--- src/rtl/frame_size_encoder_if.sv ---
// Sample ingress / transform-size result bundle for frame_size_encoder.
//   master : drives sample_valid, sample_last, code_ready; observes the result side.
//   slave  : the encoder; consumes samples and drives the result holding register.
// Signals:
//   sample_valid  one sample accepted this cycle
//   sample_last   qualifies sample_valid: final sample of the frame
//   code_out      4-bit transform size code
//   code_valid    code_out holds an unconsumed result
//   code_ready    downstream accepts code_out when code_valid=1
//   size_err      qualifies code_out: measured length was unsupported
//   frame_drop    one-cycle pulse: a completed frame's result was discarded
interface frame_size_encoder_if;
  logic       sample_valid;
  logic       sample_last;
  logic [3:0] code_out;
  logic       code_valid;
  logic       code_ready;
  logic       size_err;
  logic       frame_drop;

  modport master (
    output sample_valid, sample_last, code_ready,
    input  code_out, code_valid, size_err, frame_drop
  );

  modport slave (
    input  sample_valid, sample_last, code_ready,
    output code_out, code_valid, size_err, frame_drop
  );
endinterface

--- src/rtl/frame_size_encoder.sv ---
// Measures the length of each sample frame and encodes it into the 4-bit transform
// size code (64->0110 ... 2048->1011). One result per frame is presented on a
// valid/ready holding register; a frame that completes while a result is still
// held and not being accepted is dropped and flagged on frame_drop.
// Ports:
//   clk  system clock, rising edge
//   rst  synchronous active-high reset
//   bus  frame_size_encoder_if.slave (sample input, code result output)
// Build option:
//   FRAME_SIZE_ROUND_EN  round unsupported lengths 1..2048 up to the next supported
//                        size (err=0); longer frames give 1011 with err=1.
module frame_size_encoder #(
  parameter int unsigned CNT_W        = 12,
  parameter logic [3:0]  DEFAULT_CODE = 4'b1001
) (
  input logic                  clk,
  input logic                  rst,
  frame_size_encoder_if.slave  bus
);

  typedef enum logic [0:0] {StCount, StHold} state_e;

  localparam logic [CNT_W-1:0] CntMax = '1;

  state_e           state_q, state_d;
  logic [CNT_W-1:0] count_q, count_d;
  logic [3:0]       code_q, code_d;
  logic             err_q, err_d;
  logic             drop_q, drop_d;

  logic [CNT_W-1:0] count_inc;
  logic             frame_done;
  logic [3:0]       enc_code;
  logic             enc_err;

  // Saturating increment; also serves as the frame total on the last sample.
  assign count_inc  = (count_q == CntMax) ? count_q : count_q + CNT_W'(1);
  assign frame_done = bus.sample_valid & bus.sample_last;

  always_comb begin
    count_d = count_q;
    if (bus.sample_valid) begin
      count_d = bus.sample_last ? '0 : count_inc;
    end
  end

`ifdef FRAME_SIZE_ROUND_EN
  always_comb begin
    enc_err = 1'b0;
    if (count_inc <= CNT_W'(64)) begin
      enc_code = 4'b0110;
    end else if (count_inc <= CNT_W'(128)) begin
      enc_code = 4'b0111;
    end else if (count_inc <= CNT_W'(256)) begin
      enc_code = 4'b1000;
    end else if (count_inc <= CNT_W'(512)) begin
      enc_code = 4'b1001;
    end else if (count_inc <= CNT_W'(1024)) begin
      enc_code = 4'b1010;
    end else begin
      enc_code = 4'b1011;
      enc_err  = (count_inc > CNT_W'(2048));
    end
  end
`else
  always_comb begin
    enc_code = DEFAULT_CODE;
    enc_err  = 1'b1;
    case (count_inc)
      CNT_W'(64):   begin enc_code = 4'b0110; enc_err = 1'b0; end
      CNT_W'(128):  begin enc_code = 4'b0111; enc_err = 1'b0; end
      CNT_W'(256):  begin enc_code = 4'b1000; enc_err = 1'b0; end
      CNT_W'(512):  begin enc_code = 4'b1001; enc_err = 1'b0; end
      CNT_W'(1024): begin enc_code = 4'b1010; enc_err = 1'b0; end
      CNT_W'(2048): begin enc_code = 4'b1011; enc_err = 1'b0; end
      default:      ;
    endcase
  end
`endif

  always_comb begin
    state_d = state_q;
    code_d  = code_q;
    err_d   = err_q;
    drop_d  = 1'b0;
    unique case (state_q)
      StCount: begin
        if (frame_done) begin
          code_d  = enc_code;
          err_d   = enc_err;
          state_d = StHold;
        end
      end
      StHold: begin
        if (bus.code_ready) begin
          if (frame_done) begin
            // Accept and reload in the same cycle: no bubble.
            code_d = enc_code;
            err_d  = enc_err;
          end else begin
            state_d = StCount;
          end
        end else if (frame_done) begin
          drop_d = 1'b1;
        end
      end
      default: state_d = StCount;
    endcase
  end

  always_ff @(posedge clk) begin
    if (rst) begin
      state_q <= StCount;
      count_q <= '0;
      code_q  <= DEFAULT_CODE;
      err_q   <= 1'b0;
      drop_q  <= 1'b0;
    end else begin
      state_q <= state_d;
      count_q <= count_d;
      code_q  <= code_d;
      err_q   <= err_d;
      drop_q  <= drop_d;
    end
  end

  assign bus.code_out   = code_q;
  assign bus.code_valid = (state_q == StHold);
  assign bus.size_err   = err_q;
  assign bus.frame_drop = drop_q;

endmodule

--- src/flat_wrapper.sv ---
// flat-port wrapper written by rule: the top's interface ports become plain ports
module frame_size_encoder_flat 
#(
  parameter int unsigned CNT_W        = 12,
  parameter logic [3:0]  DEFAULT_CODE = 4'b1001
)
  (clk, rst, bus_sample_valid, bus_sample_last, bus_code_ready, bus_code_out, bus_code_valid, bus_size_err, bus_frame_drop);
  frame_size_encoder_if bus_i ();
  input logic clk;
  input logic rst;
  input wire logic [$bits(bus_i.sample_valid)-1:0] bus_sample_valid;
  input wire logic [$bits(bus_i.sample_last)-1:0] bus_sample_last;
  input wire logic [$bits(bus_i.code_ready)-1:0] bus_code_ready;
  output wire logic [$bits(bus_i.code_out)-1:0] bus_code_out;
  output wire logic [$bits(bus_i.code_valid)-1:0] bus_code_valid;
  output wire logic [$bits(bus_i.size_err)-1:0] bus_size_err;
  output wire logic [$bits(bus_i.frame_drop)-1:0] bus_frame_drop;
  assign bus_i.sample_valid = bus_sample_valid;
  assign bus_i.sample_last = bus_sample_last;
  assign bus_i.code_ready = bus_code_ready;
  assign bus_code_out = bus_i.code_out;
  assign bus_code_valid = bus_i.code_valid;
  assign bus_size_err = bus_i.size_err;
  assign bus_frame_drop = bus_i.frame_drop;
  frame_size_encoder #(.CNT_W(CNT_W), .DEFAULT_CODE(DEFAULT_CODE)) u_core (.clk(clk), .rst(rst), .bus(bus_i));
endmodule
--- config.mk ---
export PLATFORM = asap7
export DESIGN_NAME = frame_size_encoder_flat
export DESIGN_NICKNAME = d
export VERILOG_FILES = /design/src/rtl/frame_size_encoder_if.sv /design/src/rtl/frame_size_encoder.sv /design/src/flat_wrapper.sv
export SDC_FILE = /design/constraint.sdc
export NUM_CORES = 1
export LEC_CHECK = 0
export BUFFER_PORTS_ARGS = -buffer_cell BUFx4_ASAP7_75t_R
export CORE_AREA = 2 2 8.1 8.3
export CORNER = WC
export DETAILED_ROUTE_END_ITERATION = 6
export DIE_AREA = 0 0 10.1 10.3
export GPL_TIMING_DRIVEN = 0
export HOLD_SLACK_MARGIN = 2.0
export MAX_ROUTING_LAYER = M5
export RECOVER_POWER = 100
export SLEW_MARGIN = 20
export SYNTH_ARGS = -nofsm -noshare
export SYNTH_HDL_FRONTEND = slang
export SYNTH_SLANG_ARGS = --single-unit
--- constraint.sdc ---
# times in ps, capacitances in fF
create_clock -name clk -period 450 [get_ports clk]
set_clock_uncertainty 20 [all_clocks]
set_input_delay 45 -clock clk [delete_from_list [all_inputs] [get_ports clk]]
set_output_delay 45 -clock clk [all_outputs]
set_load 2 [all_outputs]
# [Word-level counts from Yosys, hierarchy flattened]
# Cells that the tools add are included.
[word_totals] ff_bits=19 in_bits=5 out_inout_bits=7 elab_cells=31
[op_classes] add_sub_neg=1 n_eq_ne=8 n_mux=13 n_bitwise=2 n_reduce_logical=2
[ops] cell="$eq A12 B12 Y1 const B" count=2
[ops] cell="$mux W12" count=2
[ops] cell="$pmux W4 S5" count=1
[ops] cell="$add A12 B1 Y12 const B" count=1
[ops] cell="$eq A12 B10 Y1 const B" count=1
[ops] cell="$eq A12 B11 Y1 const B" count=1
[ops] cell="$eq A12 B7 Y1 const B" count=1
[ops] cell="$eq A12 B8 Y1 const B" count=1
[ops] cell="$eq A12 B9 Y1 const B" count=1
[ops] cell="$mux W4" count=2
[ops] cell="$pmux W4 S2" count=1
[ops] cell="$reduce_or A6 Y1" count=1
[ops] cell="$mux W1" count=5
[ops] cell="$pmux W1 S2" count=2
[ops] cell="$reduce_or A3 Y1" count=1
[ops] cell="$ne A2 B2 Y1 const B" count=1
[ops] cell="$and A1 B1 Y1" count=1
[ops] cell="$not A1 Y1" count=1

# [Longest topological paths before layout]
# Gate-level depths: netlist of run 1.
[logic_depth] ltp_word=8 depth_mapped=7 ltp_nobuf=5

# [Least setup slack after synthesis of run 1]
# Ideal clock, no wire load.
[synth_timing] kind="register to register" from="register u_core.count_q[0]" to="register u_core.code_q[1], in the netlist u_core.bus.code_out[1]" setup_ps=26.9 t_arrival_ps=384.2 required_time_ps=403.1 setup_slack_ps=19.0 stages_incl_launch_ff=7 n_path_buf=1 period_less_slack_ps=431.0 cell_sequence="DFFHQNx1 OR5x1 NOR2x1 AND4x2 OR3x1 OA211x2 BUFx6f"
[synth_between] elab_chain_cells=7 elab_cells_between_ends=12 classes_between="1 x add/sub; 6 x eq/ne; 5 x mux"
[synth_rtl] element="from (decl)" line="frame_size_encoder.sv:26" source="logic [CNT_W-1:0] count_q, count_d;"
[synth_rtl] element="from (signal assigned)" line="frame_size_encoder.sv:120" source="count_q <= count_d;"
[synth_rtl] element="$add A12 B1 Y12 or $eq A12 B12 Y1 (tied branches)" line="frame_size_encoder.sv:37" source="assign count_inc = (count_q == CntMax) ? count_q : count_q + CNT_W'(1);"
[synth_rtl] element="$mux W12 (*)" line="frame_size_encoder.sv:37"
[synth_rtl] element="$eq A12 B12 Y1 (tied with other cells)" line="frame_size_encoder.sv:69" source="case (count_inc)"
[synth_rtl] element="$pmux W4 S5 (*)" line="frame_size_encoder.sv:69"
[synth_rtl] element="$mux W4 (*)" line="frame_size_encoder.sv:88, frame_size_encoder.sv:96"
[synth_rtl] element="$mux W4" line="frame_size_encoder.sv:95" source="if (bus.code_ready) begin"
[synth_rtl] element="$pmux W4 S2 (*)" line="frame_size_encoder.sv:86" source="unique case (state_q)"
[synth_rtl] element="to (signal assigned)" line="frame_size_encoder.sv:121" source="code_q <= code_d;"
[synth_rtl] element="to (decl)" line="frame_size_encoder.sv:27" source="logic [3:0] code_q, code_d;"
# Mark *: on every way between the ends. The rest lies on a longest branch, timed or not. The select of a mux whose other input is x is not followed.
# A chain may end at the register's enable or synchronous reset.

# [Worst setup path in the final report of run 1]
[layout_timing] from="register u_core.count_q[2]" to="register u_core.code_q[1], in the netlist u_core.bus.code_out[1]"
# Same word-level chain as after synthesis.

==> metrics.csv, run 1 <==
stage;metric;value;unit
detailed_routing;final_antenna_net_count;0;
critical_path;ff2ff_setup_slack;5;ps
critical_path;end_kind;flop;
logic_synthesis;netlist_instances;139;
layout;nFillCells;202;
logic_synthesis;ys_async_sr_fraction;0;%
critical_path;reg2reg_to;u_core.bus.code_out[1]$_SDFFE_PP0P_;
global_route;m3_usage;6.97;%
critical_path;cp_num_buf_inv;1;
global_route;grt_util_m4;1.22;%
timing;slew_headroom;69.0;%
logic_synthesis;syn_nets;144;
timing;fmax;2250;MHz
cts;clk_pin_slew;57;ps
layout;area_growth;22.5;%
cts;clkLatencyLatePin;70;ps
logic_synthesis;synthXorXnorAreaFrac;0;%
cts;cts_tree;done;
cts;cts_buffer_depth;2;
critical_path;worst_setup_path_start_kind;flop;
die;rows;22;
critical_path;crit_start;u_core.count_q[2]$_SDFFE_PP0P_;
logic_synthesis;synth.most_common_cell;INVx1;
logic_synthesis;synth-simple-area-share;27.3;%
timing;rsz0062_at_grt;yes;
logic_synthesis;synth.top_cell.area_share;34.5;%
logic_synthesis;yosys.area_share.adder;0;%
timing;final-setup-viol-count;0;
global_route;grt_overflow;0;
global_route;grt.total_usage;4.81;%
timing;hold_viol_final;0;
place;hpwl;218;µm
logic_synthesis;ys_seq_area_share;34.5;%
die;die-height;10.3;µm
die;boundaryPins;12;
detailed_routing;firstDrtPassIters;2;
critical_path;cp.depth;6;
die;coreArea;35.9;µm²
critical_path;critPathArrivalTime;478;ps
logic_synthesis;synth-compound-area-share;25.9;%
timing;worstMarginPinSlew;99.2;ps
logic_synthesis;synthFlopType;DFFHQNx1;
logic_synthesis;synth_cell_types;24;
critical_path;critPathCapture;u_core.bus.code_out[1]$_SDFFE_PP0P_;
place;io_buffer_count;10;
die;initial_core_util;44.8;%
detailed_routing;wl_per_cell;1.49;µm
die;die_x;10.1;µm
cts;numCtsBuffers;3;
layout;layout-drive-gt1-share;37.6;%
cts;cts_max_level;1;
detailed_routing;wirelength;311;µm
die;dieArea;104;µm²
place;routabilityCongestion;0.511;
logic_synthesis;synth_top_cells_by_area;DFFHQNx1 34%, AO21x1 7.6%, INVx1 6.8%;
critical_path;path_class;flop to flop;
logic_synthesis;ys_ff_latch;19;
pwr;p_leak;255;nW
cts;cts.sink_count;19;
critical_path;path_max_fanout;4;
detailed_routing;drc;0;
global_route;grt_busiest_layer;M2;
logic_synthesis;synth_comb_area_leader;simple AND/OR/NAND/NOR gates;
global_route;grt_max_degree;12;
global_route;grt_pass1_wl;516;µm
detailed_routing;initialDrtViolationCount;17;
logic_synthesis;avgSynthCellArea;0.116;µm²
timing;min_period;445;ps
detailed_routing;vias;1264;
hold_path;hold_path_class;input pin to flop;
critical_path;crit_path_max_incr_delay;102;ps
critical_path;rr_worst_depth;6;
hold_path;hp-start;bus_code_ready;
layout;final_util;54.8;%
pwr;p_per_area;3800;nW/µm²
critical_path;cp_data_required_time;483;ps
critical_path;crit_family;simple AND/OR/NAND/NOR gates;
logic_synthesis;syn-cell-area;16.1;µm²
critical_path;path_cells;OR5x1 -> NOR2x1 -> AND4x2 -> OR3x1 -> OA211x2 -> BUFx6f;
pwr;irDropWorstVdd;1.32;mV
timing;fin_crit_sh;98.9;%
timing;final-max-slew-violation-count;0;
job;cap_violations;0;
detailed_routing;viasPerCell;6.05;
layout;antenna_cells;0;
logic_synthesis;synth_largest_area_cell;DFFHQNx1;
cts;root_buffer;BUFx2;
timing;finalSetupTns;0;ps
status;status;complete, no violations;
logic_synthesis;synthTopCellsByCount;25 x INVx1, 19 x DFFHQNx1, 14 x AO21x1, 9 x BUFx2;
global_route;grt_pass1_vias;1165;
critical_path;crit_slowest_cell;DFFHQNx1;
pwr;design_power_total;0.0000749;W
critical_path;r2r_start;u_core.count_q[2]$_SDFFE_PP0P_;
logic_synthesis;synth_warnings;1;
layout;nNetsFinal;171;
global_route;use_m2;8.57;%
-- final cells by class --
class,instances,area (µm²),share of cell area [%]
buffer,11,0.889,4.52
clock buffer,4,0.423,2.15
inverter,25,1.09,5.55
multi-input combinational,84,8.57,43.5
tap,44,1.28,6.51
sequential,19,5.54,28.1
timing repair buffer,22,1.90,9.62
-- layout by cell type (no fill, tap or decap) --
master    netlist  routed
INVx1          25      25
BUFx2           9      24
DFFHQNx1       19      19
AO21x1         14      14
BUFx4           0      10
AND3x1          8       8
OA211x2         8       8
OR2x2           7       7
AOI21x1         6       6
OR4x1           5       5
NOR2x1          5       5
OR3x1           6       5
OAI21x1         4       4
AND2x2          4       4
NAND2x1         3       3
AO221x1         3       3
OR4x2           2       2
NOR3x1          2       2
OA21x2          2       2
AND4x1          2       2
BUFx3           1       1
AOI221x1        1       1
OR5x1           1       1
AND4x2          1       1
OR3x2           0       1
BUFx6f          1       1
BUFx10          0       1
-- per-stage QoR --
step | setup slack (ps) | cells | hold WS [ps] | cell area (µm²)
floorplan | 19.0 | 139 | 35.8 | 16.1
global placement | -6.35 | 193 | 72.0 | 18.4
detailed placement | -5.84 | 193 | 72.4 | 18.4
CTS | 0.533 | 206 | 18.6 | 19.5
global route | -3.60 | 209 | 14.6 | 19.7
finish | 4.97 | 209 | 18.9 | 19.7
-- state kept, by name, indices dropped and copies added (netlist names) --
signal,flops
u_core.bus.code_out,4
u_core.bus.code_valid,1
u_core.bus.frame_drop,1
u_core.bus.size_err,1
u_core.count_q,12
-- cell families (layout without fill, tap and decap cells) --
kind of cell | Yosys count | after routing
buffers and inverters | 36 | 62
DFF | 19 | 19
and+or+nand+nor | 46 | 46
AOI/OAI and AO/OA | 38 | 38
-- how the worst min path moves through the flow --
stage                                            end  depth (start not counted)
floorplan           u_core.bus.frame_drop$_SDFF_PP0_                          2
global placement    u_core.bus.frame_drop$_SDFF_PP0_                          3
detailed placement  u_core.bus.frame_drop$_SDFF_PP0_                          3
CTS                 u_core.bus.code_valid$_SDFF_PP0_                          4
global route        u_core.bus.code_valid$_SDFF_PP0_                          4
finish              u_core.bus.code_valid$_SDFF_PP0_                          4
-- repair_timing --
action / in CTS / in global routing
gates resized for setup: 0 / 1
cloned: 0 / 0
pin swaps: 1 / 3
setup endpoints to repair: 2 / 2
endpoints found under the hold margin: 2 / 0
setup buffers: 6 / 3
hold buffers: 3 / 0
-- power by group --
group / internal, W / total (W) / switching, W
clock: 0.0000127 / 0.0000256 / 0.0000130
sequential: 0.0000397 / 0.0000402 / 0.000000373
combinational: 0.00000424 / 0.00000914 / 0.00000470
total: 0.0000566 / 0.0000749 / 0.0000180
-- per-layer routing --
layer  wire length (µm)  vias up
M3                  151       53
M7                    0        -
M1                    -      525
M5                    5        0
M4                   21        6
M6                    0        0
M2                  133      680
-- worst min-delay path, stage by stage --
cell and delay (ps):
BUFx2 19, BUFx4 33, OA21x2 30, NOR2x1 12
Power figures use the tool's default switching activity.
==> run 2, diff against run 1 <==
Clock period 450 ps to 580 ps, I/O delays scaled along.
==> metrics.csv, run 2 (same netlist as run 1, synthesis figures left out) <==
stage;metric;value;unit
status;status;complete, no violations;
critical_path;rr_worst_depth;6;
layout;final_cell_mix;25 x INVx1, 19 x DFFHQNx1, 14 x BUFx2, 14 x AO21x1, 11 x BUFx4;
pwr;pwr-share-clk;34.3;%
pwr;p_comb_share;11.6;%
pwr;sw_frac_of_total;23.9;%
place;routabilityCongestion;0.511;
detailed_routing;drt-m2-wl;130;µm
pwr;irDropWorstVdd;1.02;mV
die;die-height;10.3;µm
timing;hold_viol_final;0;
global_route;grt_pass1_vias;1122;
die;boundaryPins;12;
detailed_routing;vias;1214;
place;dp_slack;124;ps
detailed_routing;initialDrtViolationCount;27;
timing;final-max-slew-violation-count;0;
critical_path;critPathArrivalTime;515;ps
critical_path;worst_setup_path_start_kind;flop;
cts;root_buffer;BUFx2;
pwr;intPower;0.0000437;W
timing;rsz0062_at_grt;no;
cts;clk_pin_slew;56;ps
cts;cts_buffer_depth;2;
die;initial_core_util;44.8;%
global_route;grt_pass1_wl;501;µm
pwr;p_leak;237;nW
layout;final_common_cell;INVx1;
detailed_routing;final_antenna_net_count;0;
detailed_routing;m4_length;22;µm
pwr;netSwitchingPower;0.0000138;W
job;cap_violations;0;
layout;nNetsFinal;161;
layout;area_growth;17.5;%
critical_path;path_max_fanout;7;
place;io_buffer_count;10;
layout;largest-register;u_core.count_q;
cts;cts_tree;done;
detailed_routing;viasPerCell;6.10;
cts;numCtsBuffers;3;
timing;slew_headroom;68.5;%
timing;setup_ws;95.3;ps
timing;min_period;485;ps
critical_path;cp_data_required_time;610;ps
die;coreArea;35.9;µm²
die;rows;22;
timing;final-setup-viol-count;0;
detailed_routing;wirelength;296;µm
hold_path;hold_path_class;input pin to flop;
cts;clkLatencyLatePin;70;ps
pwr;p_seq_share;54.2;%
hold_path;worstHoldPathCells;3;
layout;antenna_cells;0;
global_route;grt.total_usage;4.68;%
cts;cts.sink_count;19;
timing;fmax;2060;MHz
global_route;grt_overflow;0;
die;die_x;10.1;µm
detailed_routing;firstDrtPassIters;4;
timing;worstMarginPinSlew;101;ps
detailed_routing;wl_per_cell;1.49;µm
detailed_routing;wl_m3;136;µm
timing;fin_crit_sh;83.6;%
layout;largest_reg_flops;12;
pwr;p_per_area;3060;nW/µm²
timing;finalSetupTns;0;ps
critical_path;end_kind;flop;
pwr;design_power_total;0.0000578;W
critical_path;path_class;flop to flop;
layout;layout-drive-gt1-share;32.3;%
detailed_routing;top_layer;M5;
die;dieArea;104;µm²
cts;cts_max_level;1;
place;hpwl;218;µm
detailed_routing;drc;0;
global_route;grt_max_degree;12;
run 2: changes by cell type in the layout (fill, tap and decap cells not counted), sizes merged:
cell / previous run / this run
BUF: 37 / 27
run 2: final timing paths:
kind	from	end	slack, ps
max	u_core.count_q[0]$_SDFFE_PP0P_	u_core.bus.code_out[1]$_SDFFE_PP0P_	95
min	bus_code_ready	u_core.bus.code_valid$_SDFF_PP0_	10
max reg2reg	u_core.count_q[0]$_SDFFE_PP0P_	u_core.bus.code_out[1]$_SDFFE_PP0P_	95
min reg2reg	u_core.bus.code_out[2]$_SDFFE_PP0P_	u_core.bus.code_out[2]$_SDFFE_PP0P_	80
run 2: layout make-up:
cell class	instances	area, µm²
fill	199	17.0
multi-input combinational	84	8.54
sequential	19	5.54
tap	44	1.28
timing repair buffer	12	1.17
inverter	25	1.09
buffer	11	0.846
clock buffer	4	0.423
run 2: power by group through the flow:
stage	clock network [W]	registers (W)	logic (W)
after floorplan	0	0.0000325	0.00000493
after global placement	0	0.0000326	0.00000663
after detailed placement	0	0.0000326	0.00000670
after CTS	0.0000200	0.0000313	0.00000682
after global routing	0.0000210	0.0000314	0.00000702
final	0.0000198	0.0000313	0.00000668
run 2: metrics by stage:
stage / std cells / util, % / instance area (µm²) / hold WS (ps)
finish: 199 / 52.6 / 18.9 / 9.67
global route: 199 / 52.6 / 18.9 / 4.73
CTS: 199 / 52.8 / 19.0 / 9.05
detailed placement: 193 / 51.2 / 18.4 / 80.6
global placement: 193 / 51.2 / 18.4 / 80.4
floorplan: 139 / - / 16.1 / 48.8
run 2: critical path: stages, from the launching register on:
cell	delay (ps)
DFFHQNx1	118
OR5x1	100
NOR2x1	47
AND4x1	75
OR3x1	33
OA211x2	37
BUFx4	33
run 2: per-layer routing:
layer	up-vias	global-route usage, %
M7	-	-
M6	0	-
M5	0	1.17
M4	7	1.18
M3	49	6.57
M2	653	8.61
M1	505	-
run 2: timing repair:
| item | CTS | global route |
|---|---|---|
| hold buffers | 2 | 0 |
| endpoints found under the hold margin | 1 | 0 |
| resized for setup | 0 | 0 |
| setup buffers | 0 | 0 |
==> run 3, diff against run 2 <==
Clock period 580 ps to 490 ps, I/O delays scaled along.
==> metrics.csv, run 3 (same netlist as run 1, synthesis figures left out) <==
stage;metric;value;unit
status;status;complete, no violations;
die;die-height;10.3;µm
critical_path;critPathCapture;u_core.bus.code_out[1]$_SDFFE_PP0P_;
timing;final-max-slew-violation-count;0;
critical_path;path_max_fanout;7;
cts;root_buffer;BUFx2;
timing;final-setup-viol-count;0;
layout;antenna_cells;0;
critical_path;worst_setup_path_start_kind;flop;
detailed_routing;m4_length;23;µm
global_route;grt_pass1_vias;1122;
cts;clkLatencyLatePin;70;ps
critical_path;ff2ff_setup_slack;20;ps
place;io_buffer_count;10;
job;cap_violations;0;
critical_path;rr_worst_depth;6;
detailed_routing;drt-m2-wl;130;µm
layout;area_growth;18.3;%
die;initial_core_util;44.8;%
layout;nNetsFinal;162;
global_route;grt_overflow;0;
detailed_routing;wirelength;297;µm
cts;clk_pin_slew;57;ps
timing;worstMarginPinSlew;99.2;ps
global_route;grt.total_usage;4.68;%
timing;fin_crit_sh;95.9;%
layout;largest_reg_flops;12;
timing;hold_viol_final;0;
pwr;irDropWorstVdd;1.21;mV
detailed_routing;wl_per_cell;1.49;µm
cts;post-cts-setup-buffers;0;
critical_path;critPathArrivalTime;503;ps
detailed_routing;firstDrtPassIters;4;
layout;final_common_cell;INVx1;
place;hpwl;218;µm
layout;nFillCells;199;
place;routabilityCongestion;0.511;
die;rows;22;
die;coreArea;35.9;µm²
detailed_routing;wl_m3;136;µm
timing;slew_headroom;69.0;%
cts;cts_max_level;1;
detailed_routing;viasPerCell;6.11;
detailed_routing;vias;1221;
layout;final_cell_mix;25 x INVx1, 19 x DFFHQNx1, 15 x BUFx2;
timing;min_period;470;ps
layout;layout-drive-gt1-share;33.3;%
die;die_x;10.1;µm
layout;fin_area;19.0;µm²
hold_path;hold_path_class;input pin to flop;
timing;fmax;2130;MHz
die;boundaryPins;12;
layout;multi_input_area;8.56;µm²
cts;cts.sink_count;19;
timing;finalSetupTns;0;ps
die;dieArea;104;µm²
pwr;p_leak;241;nW
global_route;grt_max_degree;12;
detailed_routing;drc;0;
cts;cts_buffer_depth;2;
critical_path;r2r_start;u_core.count_q[0]$_SDFFE_PP0P_;
cts;cts_tree;done;
critical_path;reg2reg_to;u_core.bus.code_out[1]$_SDFFE_PP0P_;
layout;seq_area;5.54;µm²
critical_path;end_kind;flop;
critical_path;crit_start;u_core.count_q[0]$_SDFFE_PP0P_;
detailed_routing;final_antenna_net_count;0;
place;place_area;18.4;µm²
critical_path;path_class;flop to flop;
detailed_routing;initialDrtViolationCount;32;
critical_path;cp_data_required_time;523;ps
cts;numCtsBuffers;3;
timing;rsz0062_at_grt;no;
layout;largest-register;u_core.count_q;
global_route;grt_pass1_wl;501;µm
pwr;p_per_area;3610;nW/µm²
-- run 3: final cells by class --
class / instances / share of cell area (%)
plain buffers: 11 / 4.67
clock buffers: 4 / 2.22
inverters: 25 / 5.75
multi-input cells: 84 / 45.0
flip-flops and latches: 19 / 29.1
well taps: 44 / 6.74
repair buffers: 13 / 6.51
-- run 3: how the worst min path moves through the flow --
stage / to / from / cells past startpoint
finish: u_core.bus.code_valid$_SDFF_PP0_ / bus_code_ready / 4
global route: u_core.bus.code_valid$_SDFF_PP0_ / bus_code_ready / 4
CTS: u_core.bus.code_valid$_SDFF_PP0_ / bus_code_ready / 4
detailed placement: u_core.bus.frame_drop$_SDFF_PP0_ / rst / 3
global placement: u_core.bus.frame_drop$_SDFF_PP0_ / rst / 3
floorplan: u_core.bus.frame_drop$_SDFF_PP0_ / bus_code_ready / 2
-- run 3: worst max-delay path, stage by stage (launching register included) --
cell and delay [ps]:
DFFHQNx1 118, OR5x1 100, NOR2x1 47, AND4x2 73, OR3x1 29, OA211x2 40, BUFx6f 24
-- run 3: power breakdown --
group	internal, W	leakage, nW	total [W]	switching, W
clock	0.0000116	7.07	0.0000235	0.0000119
sequential	0.0000365	50.2	0.0000370	0.000000489
combinational	0.00000376	184	0.00000807	0.00000412
total	0.0000519	241	0.0000686	0.0000165
-- run 3: metal layers --
layer	share of wire [%]	track usage, %	up-vias
M7	0	-	-
M1	-	-	507
M3	46	6.57	53
M2	44	8.61	654
M5	2.0	1.17	0
M6	0	-	0
M4	7.7	1.18	7
-- run 3: what timing repair did --
action	4_1_cts	5_1_grt
setup endpoints to repair	0	0
hold buffers	3	0
hold endpoints to repair	2	0
resized for setup	0	0
-- run 3: per-stage QoR --
stage / utilization, % / total power [W] / instances / worst slack (ps) / hold slack [ps]
3_3_place_gp: 51.2 / 0.0000464 / 193 / 33.7 / 76.0
6_report: 53.0 / 0.0000686 / 200 / 20.1 / 22.8
2_1_floorplan: - / 0.0000443 / 139 / 59.0 / 39.8
3_5_place_dp: 51.2 / 0.0000465 / 193 / 34.2 / 76.4
5_1_grt: 53.0 / 0.0000705 / 200 / 8.00 / 18.1
4_1_cts: 53.0 / 0.0000689 / 200 / 24.2 / 22.6
